--- src/rtl/seg_scan_driver.sv ---
// -----------------------------------------------------------------------------
// seg_scan_driver
//
// Time-multiplexed 7-segment display driver. DIGITS hex digits share one
// segment bus; a free-running prescaler sets the slot length and the PWM phase,
// and one anode is enabled per slot. Display content comes from shadow
// registers captured on 'load', so the upstream datapath may change its
// outputs freely between loads.
//
// Ports
//   clk        : system clock, rising edge
//   clr        : asynchronous active-low reset; darkens the display at once
//   load       : capture digits_in / dp_in / blank_in / lz_en into shadow
//   digits_in  : 4*DIGITS hex nibbles, digit k = [4k+3:4k], digit 0 rightmost
//   dp_in      : per-digit decimal point request
//   blank_in   : per-digit force-dark (segments and decimal point)
//   lz_en      : leading-zero suppression enable
//   brightness : PWM level, 0 = dimmest lit, all-ones = always on
//   seg        : {a,b,c,d,e,f,g}, polarity per SEG_ACT_LO
//   dp         : decimal point, polarity per SEG_ACT_LO
//   anode_sig  : one-hot digit enable, polarity per AN_ACT_LO
//   scan_idx   : index of the digit currently driven
// -----------------------------------------------------------------------------
module seg_scan_driver #(
    parameter int unsigned DIGITS     = 4,
    parameter int unsigned DIV_WIDTH  = 16,
    parameter int unsigned PWM_BITS   = 3,
    parameter bit          SEG_ACT_LO = 1'b1,
    parameter bit          AN_ACT_LO  = 1'b1
) (
    input  logic                        clk,
    input  logic                        clr,
    input  logic                        load,
    input  logic [4*DIGITS-1:0]         digits_in,
    input  logic [DIGITS-1:0]           dp_in,
    input  logic [DIGITS-1:0]           blank_in,
    input  logic                        lz_en,
    input  logic [PWM_BITS-1:0]         brightness,
    output logic [6:0]                  seg,
    output logic                        dp,
    output logic [DIGITS-1:0]           anode_sig,
    output logic [$clog2(DIGITS)-1:0]   scan_idx
);

    localparam int unsigned IDX_W = $clog2(DIGITS);
    localparam logic [IDX_W-1:0] LAST_IDX = IDX_W'(DIGITS - 1);

    // Inactive levels of the pins, used on reset and when a digit is dark.
    localparam logic [6:0]        SEG_OFF = {7{SEG_ACT_LO}};
    localparam logic              DP_OFF  = SEG_ACT_LO;
    localparam logic [DIGITS-1:0] AN_OFF  = {DIGITS{AN_ACT_LO}};

    // Active-high segment pattern, bit 6 = a ... bit 0 = g.
    function automatic logic [6:0] hex_to_seg(input logic [3:0] nib);
        logic [6:0] pat;
        case (nib)
            4'h0: pat = 7'h7E;
            4'h1: pat = 7'h30;
            4'h2: pat = 7'h6D;
            4'h3: pat = 7'h79;
            4'h4: pat = 7'h33;
            4'h5: pat = 7'h5B;
            4'h6: pat = 7'h5F;
            4'h7: pat = 7'h70;
            4'h8: pat = 7'h7F;
            4'h9: pat = 7'h7B;
            4'hA: pat = 7'h77;
            4'hB: pat = 7'h1F;
            4'hC: pat = 7'h4E;
            4'hD: pat = 7'h3D;
            4'hE: pat = 7'h4F;
            default: pat = 7'h47;
        endcase
        return pat;
    endfunction

    // Shadow copy of the display content.
    logic [4*DIGITS-1:0] sh_digits;
    logic [DIGITS-1:0]   sh_dp;
    logic [DIGITS-1:0]   sh_blank;
    logic                sh_lz;

    // Scan state. cur_idx is the live slot; scan_idx is its registered echo
    // so that it lines up with seg/dp/anode_sig.
    logic [DIV_WIDTH-1:0] prescaler;
    logic [IDX_W-1:0]     cur_idx;

    // Next values of the output registers.
    logic [6:0]        seg_next;
    logic              dp_next;
    logic [DIGITS-1:0] an_next;

    always_comb begin
        logic [DIGITS-1:0] suppress;
        logic              higher_clear;
        logic [3:0]        nib;
        logic [3:0]        cur_nib;
        logic              cur_dp;
        logic              cur_blank;
        logic              cur_dark;
        logic              pwm_on;
        logic [6:0]        pattern;
        logic [DIGITS-1:0] onehot;

        // NOTE: every variable assigned in this block gets a default first so
        // no path leaves it holding a previous value, which would infer a latch.
        suppress     = '0;
        higher_clear = 1'b1;
        nib          = '0;
        cur_nib      = '0;
        cur_dp       = 1'b0;
        cur_blank    = 1'b0;
        cur_dark     = 1'b0;
        onehot       = '0;

        // Leading-zero walk from the most significant digit downwards: a zero
        // digit is suppressed only while everything above it is zero or
        // blanked. Digit 0 is left out so a value of zero still shows "0".
        for (int k = DIGITS - 1; k >= 1; k--) begin
            nib         = sh_digits[4*k +: 4];
            suppress[k] = sh_lz && higher_clear && (nib == 4'h0);
            higher_clear = higher_clear && ((nib == 4'h0) || sh_blank[k]);
        end

        for (int k = 0; k < DIGITS; k++) begin
            if (cur_idx == IDX_W'(k)) begin
                cur_nib   = sh_digits[4*k +: 4];
                cur_dp    = sh_dp[k];
                cur_blank = sh_blank[k];
                cur_dark  = sh_blank[k] | suppress[k];
            end
        end

        // The top PWM_BITS of the prescaler form a sawtooth within the slot;
        // the anode is enabled for the low part of it.
        pwm_on = (prescaler[DIV_WIDTH-1 -: PWM_BITS] <= brightness);

        for (int k = 0; k < DIGITS; k++) begin
            onehot[k] = pwm_on && (cur_idx == IDX_W'(k));
        end

        // A suppressed digit keeps its decimal point; a blanked one does not.
        pattern  = cur_dark ? 7'h00 : hex_to_seg(cur_nib);
        seg_next = pattern ^ SEG_OFF;
        dp_next  = (cur_dp & ~cur_blank) ^ DP_OFF;
        an_next  = onehot ^ AN_OFF;
    end

    // Segments, anodes and scan_idx are all registered from the same
    // snapshot of state, so an anode can never pair with stale segments.
    // NOTE: sequential state uses non-blocking assignments so every register
    // samples the pre-edge values regardless of statement order.
    always_ff @(posedge clk or negedge clr) begin
        if (!clr) begin
            sh_digits <= '0;
            sh_dp     <= '0;
            sh_blank  <= '0;
            sh_lz     <= 1'b0;
            prescaler <= '0;
            cur_idx   <= '0;
            seg       <= SEG_OFF;
            dp        <= DP_OFF;
            anode_sig <= AN_OFF;
            scan_idx  <= '0;
        end else begin
            if (load) begin
                sh_digits <= digits_in;
                sh_dp     <= dp_in;
                sh_blank  <= blank_in;
                sh_lz     <= lz_en;
            end

            prescaler <= prescaler + 1'b1;
            if (prescaler == '1) begin
                cur_idx <= (cur_idx == LAST_IDX) ? '0 : cur_idx + 1'b1;
            end

            seg       <= seg_next;
            dp        <= dp_next;
            anode_sig <= an_next;
            scan_idx  <= cur_idx;
        end
    end

endmodule

--- config.mk ---
export PLATFORM = ihp-sg13g2
export DESIGN_NAME = seg_scan_driver
export DESIGN_NICKNAME = d
export VERILOG_FILES = /design/src/rtl/seg_scan_driver.sv
export SDC_FILE = /design/constraint.sdc
export NUM_CORES = 1
export LEC_CHECK = 0
export BUFFER_PORTS_ARGS = -buffer_cell sg13g2_buf_1
export CAP_MARGIN = 20
export CORE_ASPECT_RATIO = 1.75
export CORE_UTILIZATION = 30
export CTS_BUF_LIST = sg13g2_buf_16
export CTS_CLUSTER_DIAMETER = 80
export DETAILED_ROUTE_END_ITERATION = 6
export PLACE_DENSITY = 0.55
export SETUP_SLACK_MARGIN = 0.5
export SLEW_MARGIN = 15
export SYNTH_ARGS = -nofsm -noshare
export SYNTH_HDL_FRONTEND = slang
export SYNTH_SLANG_ARGS = --single-unit
--- constraint.sdc ---
create_clock -name clk -period 1.2 [get_ports clk]
set_clock_uncertainty 0.05 [all_clocks]
set_input_delay 0.06 -clock clk [delete_from_list [all_inputs] [get_ports clk]]
set_output_delay 0.06 -clock clk [all_outputs]
set_load 0.05 [all_outputs]
--- ihp-sg13g2_excerpts/config.mk ---
# Some lines of ihp-sg13g2/config.mk
# The design's config.mk overrides what is set with ?=.
export DONT_USE_CELLS += \
sg13g2_lgcp_1 \
sg13g2_sighold \
sg13g2_slgcp_1 \
sg13g2_dfrbp_2
export MIN_ROUTING_LAYER    ?= Metal2
export MAX_ROUTING_LAYER    ?= Metal5
--- ihp-sg13g2_excerpts/tech.lef ---
# Some lines of ihp-sg13g2/lef/sg13g2_tech.lef
LAYER Metal2
  TYPE ROUTING ;
  DIRECTION VERTICAL ;
  PITCH 0.48 ;
  WIDTH 0.20 ;
END Metal2
LAYER Metal3
  TYPE ROUTING ;
  DIRECTION HORIZONTAL ;
  PITCH 0.42 ;
  WIDTH 0.20 ;
END Metal3
LAYER Metal4
  TYPE ROUTING ;
  DIRECTION VERTICAL ;
  PITCH 0.48 ;
  WIDTH 0.20 ;
END Metal4
LAYER Metal5
  TYPE ROUTING ;
  DIRECTION HORIZONTAL ;
  PITCH 0.42 ;
  WIDTH 0.20 ;
END Metal5
# Some lines of ihp-sg13g2/lef/sg13g2_stdcell.lef
SITE CoreSite
  CLASS CORE ;
  SIZE 0.48 BY 3.78 ;
END CoreSite
--- ihp-sg13g2_excerpts/setRC.tcl ---
# Some lines of ihp-sg13g2/setRC.tcl
# kohm/um and pF/um, for estimates until the routed wires are extracted.
set_layer_rc -layer Metal2 -resistance 2.53519E-03 -capacitance 1.69121E-04
set_layer_rc -layer Metal3 -resistance 1.54329E-03 -capacitance 1.82832E-04
set_layer_rc -layer Metal4 -resistance 6.31424E-04 -capacitance 1.66454E-04
set_layer_rc -layer Metal5 -resistance 6.84051E-04 -capacitance 8.57431E-05
set_wire_rc -signal -resistance 2.07259E-03 -capacitance 1.73072E-04
set_wire_rc -clock -resistance 2.48603E-03 -capacitance 1.44812E-04
--- ihp-sg13g2_excerpts/cells.lib ---
/* Parts of the Liberty data used for synthesis and timing (excerpt, values as in the source).
   Cells: for some kinds of gate, the type with the most instances after synthesis of run 1. It also
   covers part of the worst setup path after layout of run 1. Delay tables are given for some arcs
   of that path, cut to the rows and columns near its slews and loads. Of an arc's conditions, only
   those that set its delay on the path are kept. Further tables are examples, with their first few
   index points only. Everything else is left out. */
/* ihp-sg13g2/lib/sg13g2_stdcell_typ_1p20V_25C.lib */
library (sg13g2_stdcell_typ_1p20V_25C) {
  delay_model : table_lookup;
  capacitive_load_unit (1,pf);
  leakage_power_unit : "1pW";
  time_unit : "1ns";
  voltage_unit : "1V";
  nom_temperature : 25;
  nom_voltage : 1.2;
  operating_conditions (sg13g2_stdcell_typ_1p20V_25C) {
    process : 1;
    temperature : 25;
    voltage : 1.2;
  }
  power_lut_template (POWER_7x7ds1) {
    variable_1 : input_transition_time;
    variable_2 : total_output_net_capacitance;
  }
  lu_table_template (TIMING_DELAY_7x7ds1) {
    variable_1 : input_net_transition;
    variable_2 : total_output_net_capacitance;
  }
  power_lut_template (passive_POWER_7x1ds1) {
    variable_1 : input_transition_time;
  }
  cell (sg13g2_a221oi_1) {
    area : 14.5152;
    pin (Y) {
      direction : "output";
      function : "!((A1*A2)+(B1*B2)+C1)";
      max_capacitance : 0.3;
      timing () {
        related_pin : "B1";
        timing_sense : negative_unate;
        timing_type : combinational;
        when : "(A1 * !A2 * B2 * !C1)";
        cell_rise (TIMING_DELAY_7x7ds1) {
          index_1 ("0.0186, 0.0966");
          index_2 ("0.001, 0.0234");
          values ( \
            "0.0954356, 0.296232", \
            "0.122105, 0.32595" \
          );
        }
      }
    }
    pin (A1) {
      direction : "input";
      capacitance : 0.00296655;
    }
    pin (A2) {
      direction : "input";
      capacitance : 0.00300247;
    }
    pin (B1) {
      direction : "input";
      capacitance : 0.00292453;
    }
    pin (B2) {
      direction : "input";
      capacitance : 0.00302059;
    }
    pin (C1) {
      direction : "input";
      capacitance : 0.0028559;
    }
  }
  cell (sg13g2_buf_8) {
    area : 23.5872;
    pin (X) {
      direction : "output";
      function : "A";
      max_capacitance : 2.4;
      timing () {
        related_pin : "A";
        timing_sense : positive_unate;
        timing_type : combinational;
        cell_rise (TIMING_DELAY_7x7ds1) {
          index_1 ("0.0186, 0.0966, 0.174");
          index_2 ("0.001, 0.1872");
          values ( \
            "0.0558704, 0.128711", \
            "0.0936785, 0.167695", \
            "0.118276, 0.194256" \
          );
        }
      }
    }
    pin (A) {
      direction : "input";
      capacitance : 0.00856578;
    }
  }
  cell (sg13g2_dfrbpq_1) {
    area : 48.9888;
    cell_leakage_power : 510.516;
    pin (Q) {
      direction : "output";
      function : "IQ";
      max_capacitance : 0.3;
    }
    pin (CLK) {
      direction : "input";
      capacitance : 0.00276968;
      internal_power () {
        rise_power (passive_POWER_7x1ds1) {
          index_1 ("0.0186, 0.0966, 0.174");
          values ( \
            "0.0110468, 0.0106605, 0.0106869" \
          );
        }
      }
    }
    pin (D) {
      direction : "input";
      capacitance : 0.00141962;
    }
    pin (RESET_B) {
      direction : "input";
      capacitance : 0.00508666;
    }
    ff (IQ,IQN) {
      clear : "RESET_B'";
      clocked_on : "CLK";
      next_state : "D";
    }
  }
  cell (sg13g2_dfrbpq_2) {
    area : 50.8032;
    pin (Q) {
      direction : "output";
      function : "IQ";
      max_capacitance : 0.6;
      timing () {
        related_pin : "CLK";
        timing_sense : non_unate;
        timing_type : rising_edge;
        cell_rise (TIMING_DELAY_7x7ds1) {
          index_1 ("0.0186, 0.0966");
          index_2 ("0.001, 0.0468");
          values ( \
            "0.167479, 0.239245", \
            "0.205028, 0.276785" \
          );
        }
      }
    }
    pin (CLK) {
      direction : "input";
      capacitance : 0.00277906;
    }
    pin (D) {
      direction : "input";
      capacitance : 0.00142328;
    }
    pin (RESET_B) {
      direction : "input";
      capacitance : 0.00513072;
    }
    ff (IQ,IQN) {
      clear : "RESET_B'";
      clocked_on : "CLK";
      next_state : "D";
    }
  }
  cell (sg13g2_inv_1) {
    area : 5.4432;
    cell_leakage_power : 63.0032;
    pin (Y) {
      direction : "output";
      function : "!(A)";
      max_capacitance : 0.3;
    }
    pin (A) {
      direction : "input";
      capacitance : 0.00286745;
    }
  }
  cell (sg13g2_mux2_1) {
    area : 18.144;
    cell_leakage_power : 246.339;
    pin (X) {
      direction : "output";
      function : "(!S*A0)+(S*A1)";
      max_capacitance : 0.3;
      internal_power () {
        related_pin : "S";
        rise_power (POWER_7x7ds1) {
          index_1 ("0.0186, 0.0966, 0.174");
          index_2 ("0.001, 0.0234, 0.039");
          values ( \
            "0.00907677, 0.00945737, 0.00948487", \
            "0.00898543, 0.00934673, 0.00940513", \
            "0.00895423, 0.00924473, 0.00930633" \
          );
        }
      }
    }
    pin (A0) {
      direction : "input";
      capacitance : 0.00278055;
    }
    pin (A1) {
      direction : "input";
      capacitance : 0.00288461;
    }
    pin (S) {
      direction : "input";
      capacitance : 0.00505031;
    }
  }
  cell (sg13g2_mux4_1) {
    area : 38.1024;
    pin (X) {
      direction : "output";
      function : "(A0*(!S0*!S1))+(A1*(S0*!S1))+(A2*(!S0*S1))+(A3*(S0*S1))";
      max_capacitance : 0.3;
      timing () {
        related_pin : "S0";
        timing_sense : negative_unate;
        timing_type : combinational;
        when : "(A2 * !A3 * S1)";
        cell_fall (TIMING_DELAY_7x7ds1) {
          index_1 ("0.0186, 0.0966, 0.174");
          index_2 ("0.0234, 0.039, 0.0648");
          values ( \
            "0.275779, 0.316005, 0.376246", \
            "0.315231, 0.355565, 0.416041", \
            "0.3404, 0.380296, 0.440952" \
          );
        }
      }
    }
    pin (A0) {
      direction : "input";
      capacitance : 0.0027824;
    }
    pin (A1) {
      direction : "input";
      capacitance : 0.00275974;
    }
    pin (A2) {
      direction : "input";
      capacitance : 0.00278105;
    }
    pin (A3) {
      direction : "input";
      capacitance : 0.00284281;
    }
    pin (S0) {
      direction : "input";
      capacitance : 0.00824878;
    }
    pin (S1) {
      direction : "input";
      capacitance : 0.00501805;
    }
  }
  cell (sg13g2_or2_1) {
    area : 9.072;
    pin (X) {
      direction : "output";
      function : "(A+B)";
      max_capacitance : 0.3;
      timing () {
        related_pin : "B";
        timing_sense : positive_unate;
        timing_type : combinational;
        cell_fall (TIMING_DELAY_7x7ds1) {
          index_1 ("0.0966, 0.174");
          index_2 ("0.001, 0.0234");
          values ( \
            "0.117977, 0.183621", \
            "0.140645, 0.207804" \
          );
        }
      }
    }
    pin (A) {
      direction : "input";
      capacitance : 0.00246875;
    }
    pin (B) {
      direction : "input";
      capacitance : 0.00229712;
    }
  }
  cell (sg13g2_xor2_1) {
    area : 14.5152;
    pin (X) {
      direction : "output";
      function : "(A^B)";
      max_capacitance : 0.3;
      timing () {
        related_pin : "B";
        timing_sense : positive_unate;
        timing_type : combinational;
        when : "!A";
        cell_fall (TIMING_DELAY_7x7ds1) {
          index_1 ("0.0186, 0.0966");
          index_2 ("0.001, 0.0234");
          values ( \
            "0.0809645, 0.141876", \
            "0.112178, 0.174534" \
          );
        }
      }
    }
    pin (A) {
      direction : "input";
      capacitance : 0.00574527;
    }
    pin (B) {
      direction : "input";
      capacitance : 0.00513561;
    }
  }
}
# The excerpt's cells in the synthesized netlist of run 1

Instances and area:

| cell type                     | count | area of all instances (um^2) |
|---|---|---|
| dfrbpq_1                      | 57    | 2,792.4 |
| mux2_1                        | 26    | 471.7 |
| inv_1                         | 22    | 119.8 |
| a221oi_1                      | 8     | 116.1 |
| mux4_1                        | 6     | 228.6 |
| or2_1                         | 4     | 36.3 |
| xor2_1                        | 3     | 43.5 |
| buf_8                         | 1     | 23.6 |
| types not in the excerpt (19) | 82    | 850.9 |
| total                         | 209   | 4,682.9 |

# Slew, load and delay along the final worst setup path of run 1

Extracted parasitics: loads include the wires, and delays are computed at the effective capacitance, not at the whole load.

Kind: register to register
Clock arrival at the launching flip-flop: 0.2106 ns

Arc by arc:

| cell type | pins     | edges        | input wire delay (ns) | input transition (ns) | load (pF) | cell delay (ns) | arrival at the output (ns) |
|---|---|---|---|---|---|---|---|
| dfrbpq_2  | CLK to Q | rise to rise | 0.0000                | 0.0225                | 0.0122    | 0.1869          | 0.3975 |
| buf_8     | A to X   | rise to rise | 0.0001                | 0.0386                | 0.0620    | 0.0888          | 0.4865 |
| mux4_1    | S0 to X  | rise to fall | 0.0018                | 0.0434                | 0.0260    | 0.2948          | 0.7830 |
| or2_1     | B to X   | fall to fall | 0.0004                | 0.1056                | 0.0112    | 0.1504          | 0.9338 |
| xor2_1    | B to X   | fall to fall | 0.0001                | 0.0517                | 0.0040    | 0.1024          | 1.0363 |
| a221oi_1  | B1 to Y  | fall to rise | 0.0000                | 0.0498                | 0.0026    | 0.1204          | 1.1567 |

Arrival time: 1.1567 ns
Data required time: 1.2176 ns
Slack: 0.0609 ns

==> results.tsv, run 1 <==
stage	metric	value	unit
min_path	min-delay src	blank_in[2]	
sta	Fmax	877.9	MHz
power_and_ir_drop	pwr dens	872.1	nW/um^2
grt	GR Util All Layers	0.04769	
placed_design	pre-CTS setup slack	0.02633	ns
yosys	synthesized area	4683	um^2
min_path	HP Class	input port to flop	
sta	RSZ-0062 raised after global routing	true	
yosys	Synth Warn #	1	
grt	antenna violations before repair	0	
clocking	cts bufs inserted	17	
clocking	Clock Tree Root	buf_16	
yosys	Post-Synthesis Cells	209	
grt	global-route wire length before repair	12.87	mm
yosys	top_reg_cell synth	dfrbpq_1	
power_and_ir_drop	leak pwr	585.0	nW
placed_design	post-detail-place hpwl	6.171	mm
cells_and_area	design area	6891	um^2
cells_and_area	commonest non-fill, non-tap cell in the layout	buf_1	
critical_path	crit path max fanout	6	
die	Site Rows	43	
critical_path	worst r2r path cells	5	
yosys	register area share after synthesis	0.5963	
min_path	Hold EP	sh_blank[2]$_DFFE_PN0P_	
grt	gr ovfl total	0	
drt	First-pass DRT Iterations	4	
yosys	Avg Synthesized Cell Area	22.41	um^2
die	top-level port count	45	
critical_path	R2R Setup Slk	0.06	ns
sta	post-route setup slack	0.06087	ns
cells_and_area	share of cells above drive strength 1	0.2558	
die	Tap Count	0	
cells_and_area	# fillers	894	
cells_and_area	ant diodes	0	
power_and_ir_drop	Sw Share	0.1685	
clocking	H-tree depth	4	
cells_and_area	final cell count without fillers	344	
cells_and_area	most frequent cells in the layout	55 x buf_1, 50 x dfrbpq_1, 27 x inv_1	
critical_path	CP arrival	1.16	ns
placed_design	RD Place Congestion	0.4873	
drt	drt drc	0	
drt	WL/cell	24.73	um
critical_path	CP Capture Type	flop	
critical_path	reg2reg end	seg[5]$_DFF_PN1_	
min_path	hold depth	2	
cells_and_area	Area Growth Syn to Fin	47.15	%
grt	vias in the first global route	1974	
drt	antenna viol nets, final	0	
sta	final slew viol count	0	
yosys	flops & latches, synth	57	
sta	max-fanout violation count	1	
sta	Tmin final	1.139	ns
die	Placeable Area	15290	um^2
clocking	CTS tree	done	
power_and_ir_drop	Worst IR Drop VDD	5.800	mV
clocking	Clk pin slew, worst setup/hold paths	0.02	ns
sta	Finish-stage setup viols	0	
flow_run	Max Cap Viol	0	
yosys	count of cell types in the netlist	27	
die	die span in x	129.4	um
drt	WL Metal2	5.211	mm
placed_design	Post-DP Area	5216	um^2
power_and_ir_drop	Pint	4.997	mW
die	Starting Density	0.3062	
die	Die ar.	25930	um^2
drt	Vias	1902	
critical_path	Crit Path Category	flop to flop	
cells_and_area	final core utilization	0.4506	
status	outcome	complete, but fails checks	
die	die height	200.3	um
sta	TNS Setup	0	ns
drt	WL Metal4	191	um
yosys	syn nets	240	
grt	largest net degree at the start of global routing	17	
critical_path	FF-to-FF Start	cur_idx[0]$_DFFE_PN0P_	
power_and_ir_drop	Tot Pwr	6.010	mW
drt	Metal3 Wirelength	3.104	mm
sta	worst relative slew slack	0.9091	
status	failing checks	max-fanout violations	
drt	DR iter-0 viols	103	
placed_design	port bufs	44	
power_and_ir_drop	Psw	1.013	mW
clocking	Clock Sinks	57	
sta	final hold viol count	0	
clocking	Clock Path Buffers	2	
sta	WHS	0.01562	ns
critical_path	critical path required time	1.22	ns
power_and_ir_drop	share of power burned in combinational logic	0.082	
sta	Worst-Margin Slew	0.2278	ns
critical_path	startpoint types	flop	
power_and_ir_drop	Clk network pwr share	0.462	
cells_and_area	Post-layout nets	370	
drt	final WL	8.507	mm
sta	Period Utilization, post-route	0.9493	
clocking	Clk Latency, worst-skew pair	0.21	ns
drt	post-DR vias/cell	5.529	
placed_design	Post-Place Cells	276	
power_and_ir_drop	part of the power in registers	0.455	
-- power groups by stage --
stage / Clock (mW) / Sequential [mW] / Combinational, mW
floorplan: 0 / 2.74 / 0.286
global placement: 0 / 2.76 / 0.382
detailed placement: 0 / 2.75 / 0.387
CTS: 2.82 / 2.74 / 0.480
global route: 2.89 / 2.75 / 0.532
finish: 2.78 / 2.74 / 0.495
-- worst max path at each step --
stage / from / endpoint / slack, ns / depth (start not counted)
2_1_floorplan: prescaler[3]$_DFF_PN0_ / prescaler[13]$_DFF_PN0_ / 0.08 / 4
3_3_place_gp: cur_idx[0]$_DFFE_PN0P_ / seg[3]$_DFF_PN1_ / 0.03 / 6
3_5_place_dp: cur_idx[0]$_DFFE_PN0P_ / seg[3]$_DFF_PN1_ / 0.03 / 6
4_1_cts: cur_idx[0]$_DFFE_PN0P_ / seg[5]$_DFF_PN1_ / 0.05 / 5
5_1_grt: cur_idx[0]$_DFFE_PN0P_ / seg[6]$_DFF_PN1_ / -0.005 / 5
6_report: cur_idx[0]$_DFFE_PN0P_ / seg[5]$_DFF_PN1_ / 0.06 / 5
-- worst max-delay path, stage by stage (launching register included) --
cell and delay [ns]:
dfrbpq_2 0.19, buf_8 0.09, mux4_1 0.29, or2_1 0.15, xor2_1 0.10, a221oi_1 0.12
-- area by class of cell --
| cell class | instances | area (um^2) | share of cell area |
|---|---|---|---|
| inverter | 22 | 127.0 | 0.01843 |
| multi-input combinational | 121 | 1760 | 0.2554 |
| clock buffer | 17 | 771.1 | 0.1119 |
| sequential | 57 | 2805 | 0.4071 |
| clock inverter | 7 | 38.10 | 0.005529 |
| timing repair buffer | 120 | 1390 | 0.2017 |
-- routing by layer --
| layer | GRT usage | part of all wire |
|---|---|---|
| Metal5 | 0 | 0 |
| Metal4 | 0 | 0.022 |
| Metal3 | 0.06349 | 0.36 |
| Metal2 | 0.1344 | 0.61 |
-- cell usage after synthesis (3+ instances only) --
library cell | number | area [um^2]
nand2b_1 | 4 | 36.29
buf_1 | 4 | 29.03
nand4_1 | 5 | 54.43
a221oi_1 | 8 | 116.1
nor4_1 | 4 | 43.55
o21ai_1 | 5 | 45.36
nand2_1 | 8 | 58.06
xor2_1 | 3 | 43.55
or2_1 | 4 | 36.29
xnor2_1 | 16 | 232.2
nor2b_1 | 8 | 72.58
a21oi_1 | 4 | 36.29
dfrbpq_1 | 57 | 2792
mux4_1 | 6 | 228.6
nand3_1 | 4 | 36.29
inv_1 | 22 | 119.8
mux2_1 | 26 | 471.7
nor3_1 | 4 | 36.29
and2_1 | 3 | 27.22
nor2_1 | 5 | 36.29
-- logic make-up (layout without fill, tap and decap cells) --
group	after synthesis	count (layout)	synth area share
AOI/OAI and AO/OA	18	18	0.04455
buffers and inverters	31	166	0.04688
and+or+nand+nor	52	52	0.1038
xor gates and xnor gates	19	19	0.05889
muxes	32	32	0.1496
DFF	57	57	0.5963
-- flip-flops by register name, summed over array words and instances, names as in the netlist --
name       count
prescaler     16
sh_digits     16
scan_idx       2
sh_dp          4
sh_blank       4
sh_lz          1
cur_idx        2
anode_sig      4
seg            7
dp             1
-- repair_timing --
item	4_1_cts	5_1_grt
pin swaps	13	14
endpoints found under the hold margin	23	0
endpoints found under the setup margin	49	29
setup buffers	17	4
hold buffers	23	0
resized for setup	51	16
Note: power is estimated with default switching activity, not from simulation.
==> run 2, diff against run 1 <==
==> config.mk (replaced) <==
export PLATFORM = ihp-sg13g2
export DESIGN_NAME = seg_scan_driver
export DESIGN_NICKNAME = d
export VERILOG_FILES = /design/src/rtl/seg_scan_driver.sv
export SDC_FILE = /design/constraint.sdc
export NUM_CORES = 1
export LEC_CHECK = 0
export CAP_MARGIN = 20
export CORE_ASPECT_RATIO = 1.75
export CORE_UTILIZATION = 30
export CTS_BUF_LIST = sg13g2_buf_16
export CTS_CLUSTER_DIAMETER = 80
export DETAILED_ROUTE_END_ITERATION = 6
export DONT_BUFFER_PORTS = 1
export PLACE_DENSITY = 0.52
export RECOVER_POWER = 50
export SETUP_SLACK_MARGIN = 0.5
export SYNTH_ARGS = -nofsm -noshare
export SYNTH_HDL_FRONTEND = slang
export SYNTH_SLANG_ARGS = --single-unit
==> results.tsv, run 2 (synthesis results as in run 1) <==
stage	metric	value	unit
status	outcome	complete, but fails checks	
status	failing checks	negative hold slack, max-fanout violations	
die	die span in x	129.4	um
sta	worst relative slew slack	0.9080	
cells_and_area	# fillers	891	
grt	GR Util All Layers	0.04523	
clocking	H-tree depth	4	
critical_path	slowest CP cell	mux4_1	
critical_path	Crit Path Category	flop to flop	
grt	largest net degree at the start of global routing	58	
cells_and_area	ant diodes	0	
critical_path	startpoint types	flop	
sta	Tmin final	1.151	ns
drt	WL Metal2	4.855	mm
sta	Worst-Margin Slew	0.2307	ns
cells_and_area	multi-input logic area	1755	um^2
critical_path	slowest stage delay, CP	0.30	ns
grt	antenna violations before repair	0	
critical_path	CP cell instances	buf_8, mux4_1, buf_1, buf_1, inv_2, o21ai_1, a221oi_1	
clocking	Clk Latency, worst-skew pair	0.21	ns
critical_path	most used cell, CP	buf_1	
drt	Vias	1757	
clocking	Clock Sinks	57	
clocking	cts hold-fix bufs	26	
critical_path	crit path max fanout	6	
sta	TNS Setup	0	ns
clocking	Clk pin slew, worst setup/hold paths	0.02	ns
clocking	Clock Path Buffers	2	
drt	final WL	8.065	mm
critical_path	CP arrival	1.17	ns
drt	WL Metal4	223	um
critical_path	CP Capture Type	flop	
sta	RSZ-0062 raised after global routing	true	
critical_path	critical path required time	1.22	ns
sta	WHS	-0.1020	ns
drt	WL/cell	26.53	um
cells_and_area	Seq. cell area	2809	um^2
cells_and_area	share of cells above drive strength 1	0.2566	
die	die height	200.3	um
drt	antenna viol nets, final	0	
die	Placeable Area	15290	um^2
die	top-level port count	45	
drt	drt drc	0	
drt	First-pass DRT Iterations	4	
placed_design	post-detail-place hpwl	5.567	mm
power_and_ir_drop	pwr dens	911.0	nW/um^2
cells_and_area	Area Growth Syn to Fin	39.91	%
clocking	Clock Tree Root	buf_16	
cells_and_area	commonest non-fill, non-tap cell in the layout	dfrbpq_1	
grt	vias in the first global route	1855	
cells_and_area	Largest regs	prescaler (16), sh_digits (16), seg (7)	
cells_and_area	final core utilization	0.4285	
die	Starting Density	0.3062	
min_path	HP Class	input port to asynchronous set/reset pin	
grt	global-route wire length before repair	12.31	mm
flow_run	Max Cap Viol	0	
power_and_ir_drop	Worst IR Drop VDD	8.858	mV
placed_design	RD Place Congestion	0.4745	
cells_and_area	most frequent cells in the layout	48 x dfrbpq_1, 27 x inv_1, 26 x mux2_1, 26 x dlygate4sd3_1, 22 x buf_1	
die	Site Rows	43	
placed_design	port bufs	0	
grt	gr ovfl total	0	
die	Die ar.	25930	um^2
die	Tap Count	0	
drt	post-DR vias/cell	5.780	
clocking	CTS tree	done	
sta	final slew viol count	0	
critical_path	Top delay family on crit path	multiplexers	
sta	Fmax	868.6	MHz
sta	Finish-stage setup viols	0	
critical_path	Buf+Inv Stages, Crit Path	4	
sta	max-fanout violation count	1	
power_and_ir_drop	leak pwr	605.1	nW
power_and_ir_drop	Tot Pwr	5.969	mW
placed_design	Post-Place Cells	214	
sta	Period Utilization, post-route	0.9594	
drt	DR iter-0 viols	96	
sta	final hold viol count	82	
clocking	cts bufs inserted	17	
cells_and_area	final cell count without fillers	304	
drt	Metal3 Wirelength	2.986	mm
cells_and_area	Post-layout nets	322	
[run 2: changes by cell type in the layout (fill, tap and decap cells not counted), sizes merged]
cell         change
dlygate4sd3      +3
buf             -51
inv              +8
[run 2: worst paths after layout]
path | startpoint | end | slack, ns | depth (start not counted)
setup / recovery | cur_idx[0]$_DFFE_PN0P_ | seg[1]$_DFF_PN1_ | 0.05 | 7
hold / removal | clr | anode_sig[1]$_DFF_PN1_ | -0.10 | 0
setup reg to reg | cur_idx[0]$_DFFE_PN0P_ | seg[1]$_DFF_PN1_ | 0.05 | 7
hold reg to reg | prescaler[9]$_DFF_PN0_ | prescaler[9]$_DFF_PN0_ | 0.23 | 1
max in group asynchronous | clr | sh_dp[1]$_DFFE_PN0P_ | 1.15 | 0
min in group clk | load | sh_digits[6]$_DFFE_PN0P_ | -0.06 | 1
[run 2: final cells by class]
type | count | share of cell area
Multi-Input combinational cell | 121 | 0.2678
Clock buffer | 17 | 0.1177
Sequential cell | 57 | 0.4287
Clock inverter | 15 | 0.01246
Timing Repair Buffer | 72 | 0.1523
Inverter | 22 | 0.02105
[run 2: what timing repair did]
item,in CTS,in global routing
resized for setup,33,25
endpoints found under the setup margin,27,36
gates cloned,0,0
endpoints found under the hold margin,86,67
pin swaps,14,11
setup buffers,25,7
[run 2: report_power, final]
part / internal, mW / switching, mW
sequential: 2.69 / 0.0521
clock: 2.08 / 0.750
combinational: 0.209 / 0.189
[run 2: through the flow]
stage	instance area, um^2	setup WS [ns]
CTS	6381	0.07938
global route	6552	0.006663
floorplan	4806	0.08228
finish	6552	0.04875
global placement	4748	0.01416
detailed placement	4748	0.001653
[run 2: routing by layer]
| layer | up-vias | part of all wire | GRT usage |
|---|---|---|---|
| Metal1 | 955 | - | - |
| Metal2 | 769 | 0.60 | 0.1252 |
| Metal3 | 33 | 0.37 | 0.06207 |
| Metal4 | 0 | 0.028 | 0 |
| Metal5 | - | 0 | 0 |
[run 2: worst register-to-register path: cells and delay by family, from the launching register on]
kind	cells	stage delay, ns
AO/OA/AOI/OAI	2	0.19
buffers and inverters	4	0.29
flip-flops	1	0.19
multiplexers	1	0.30
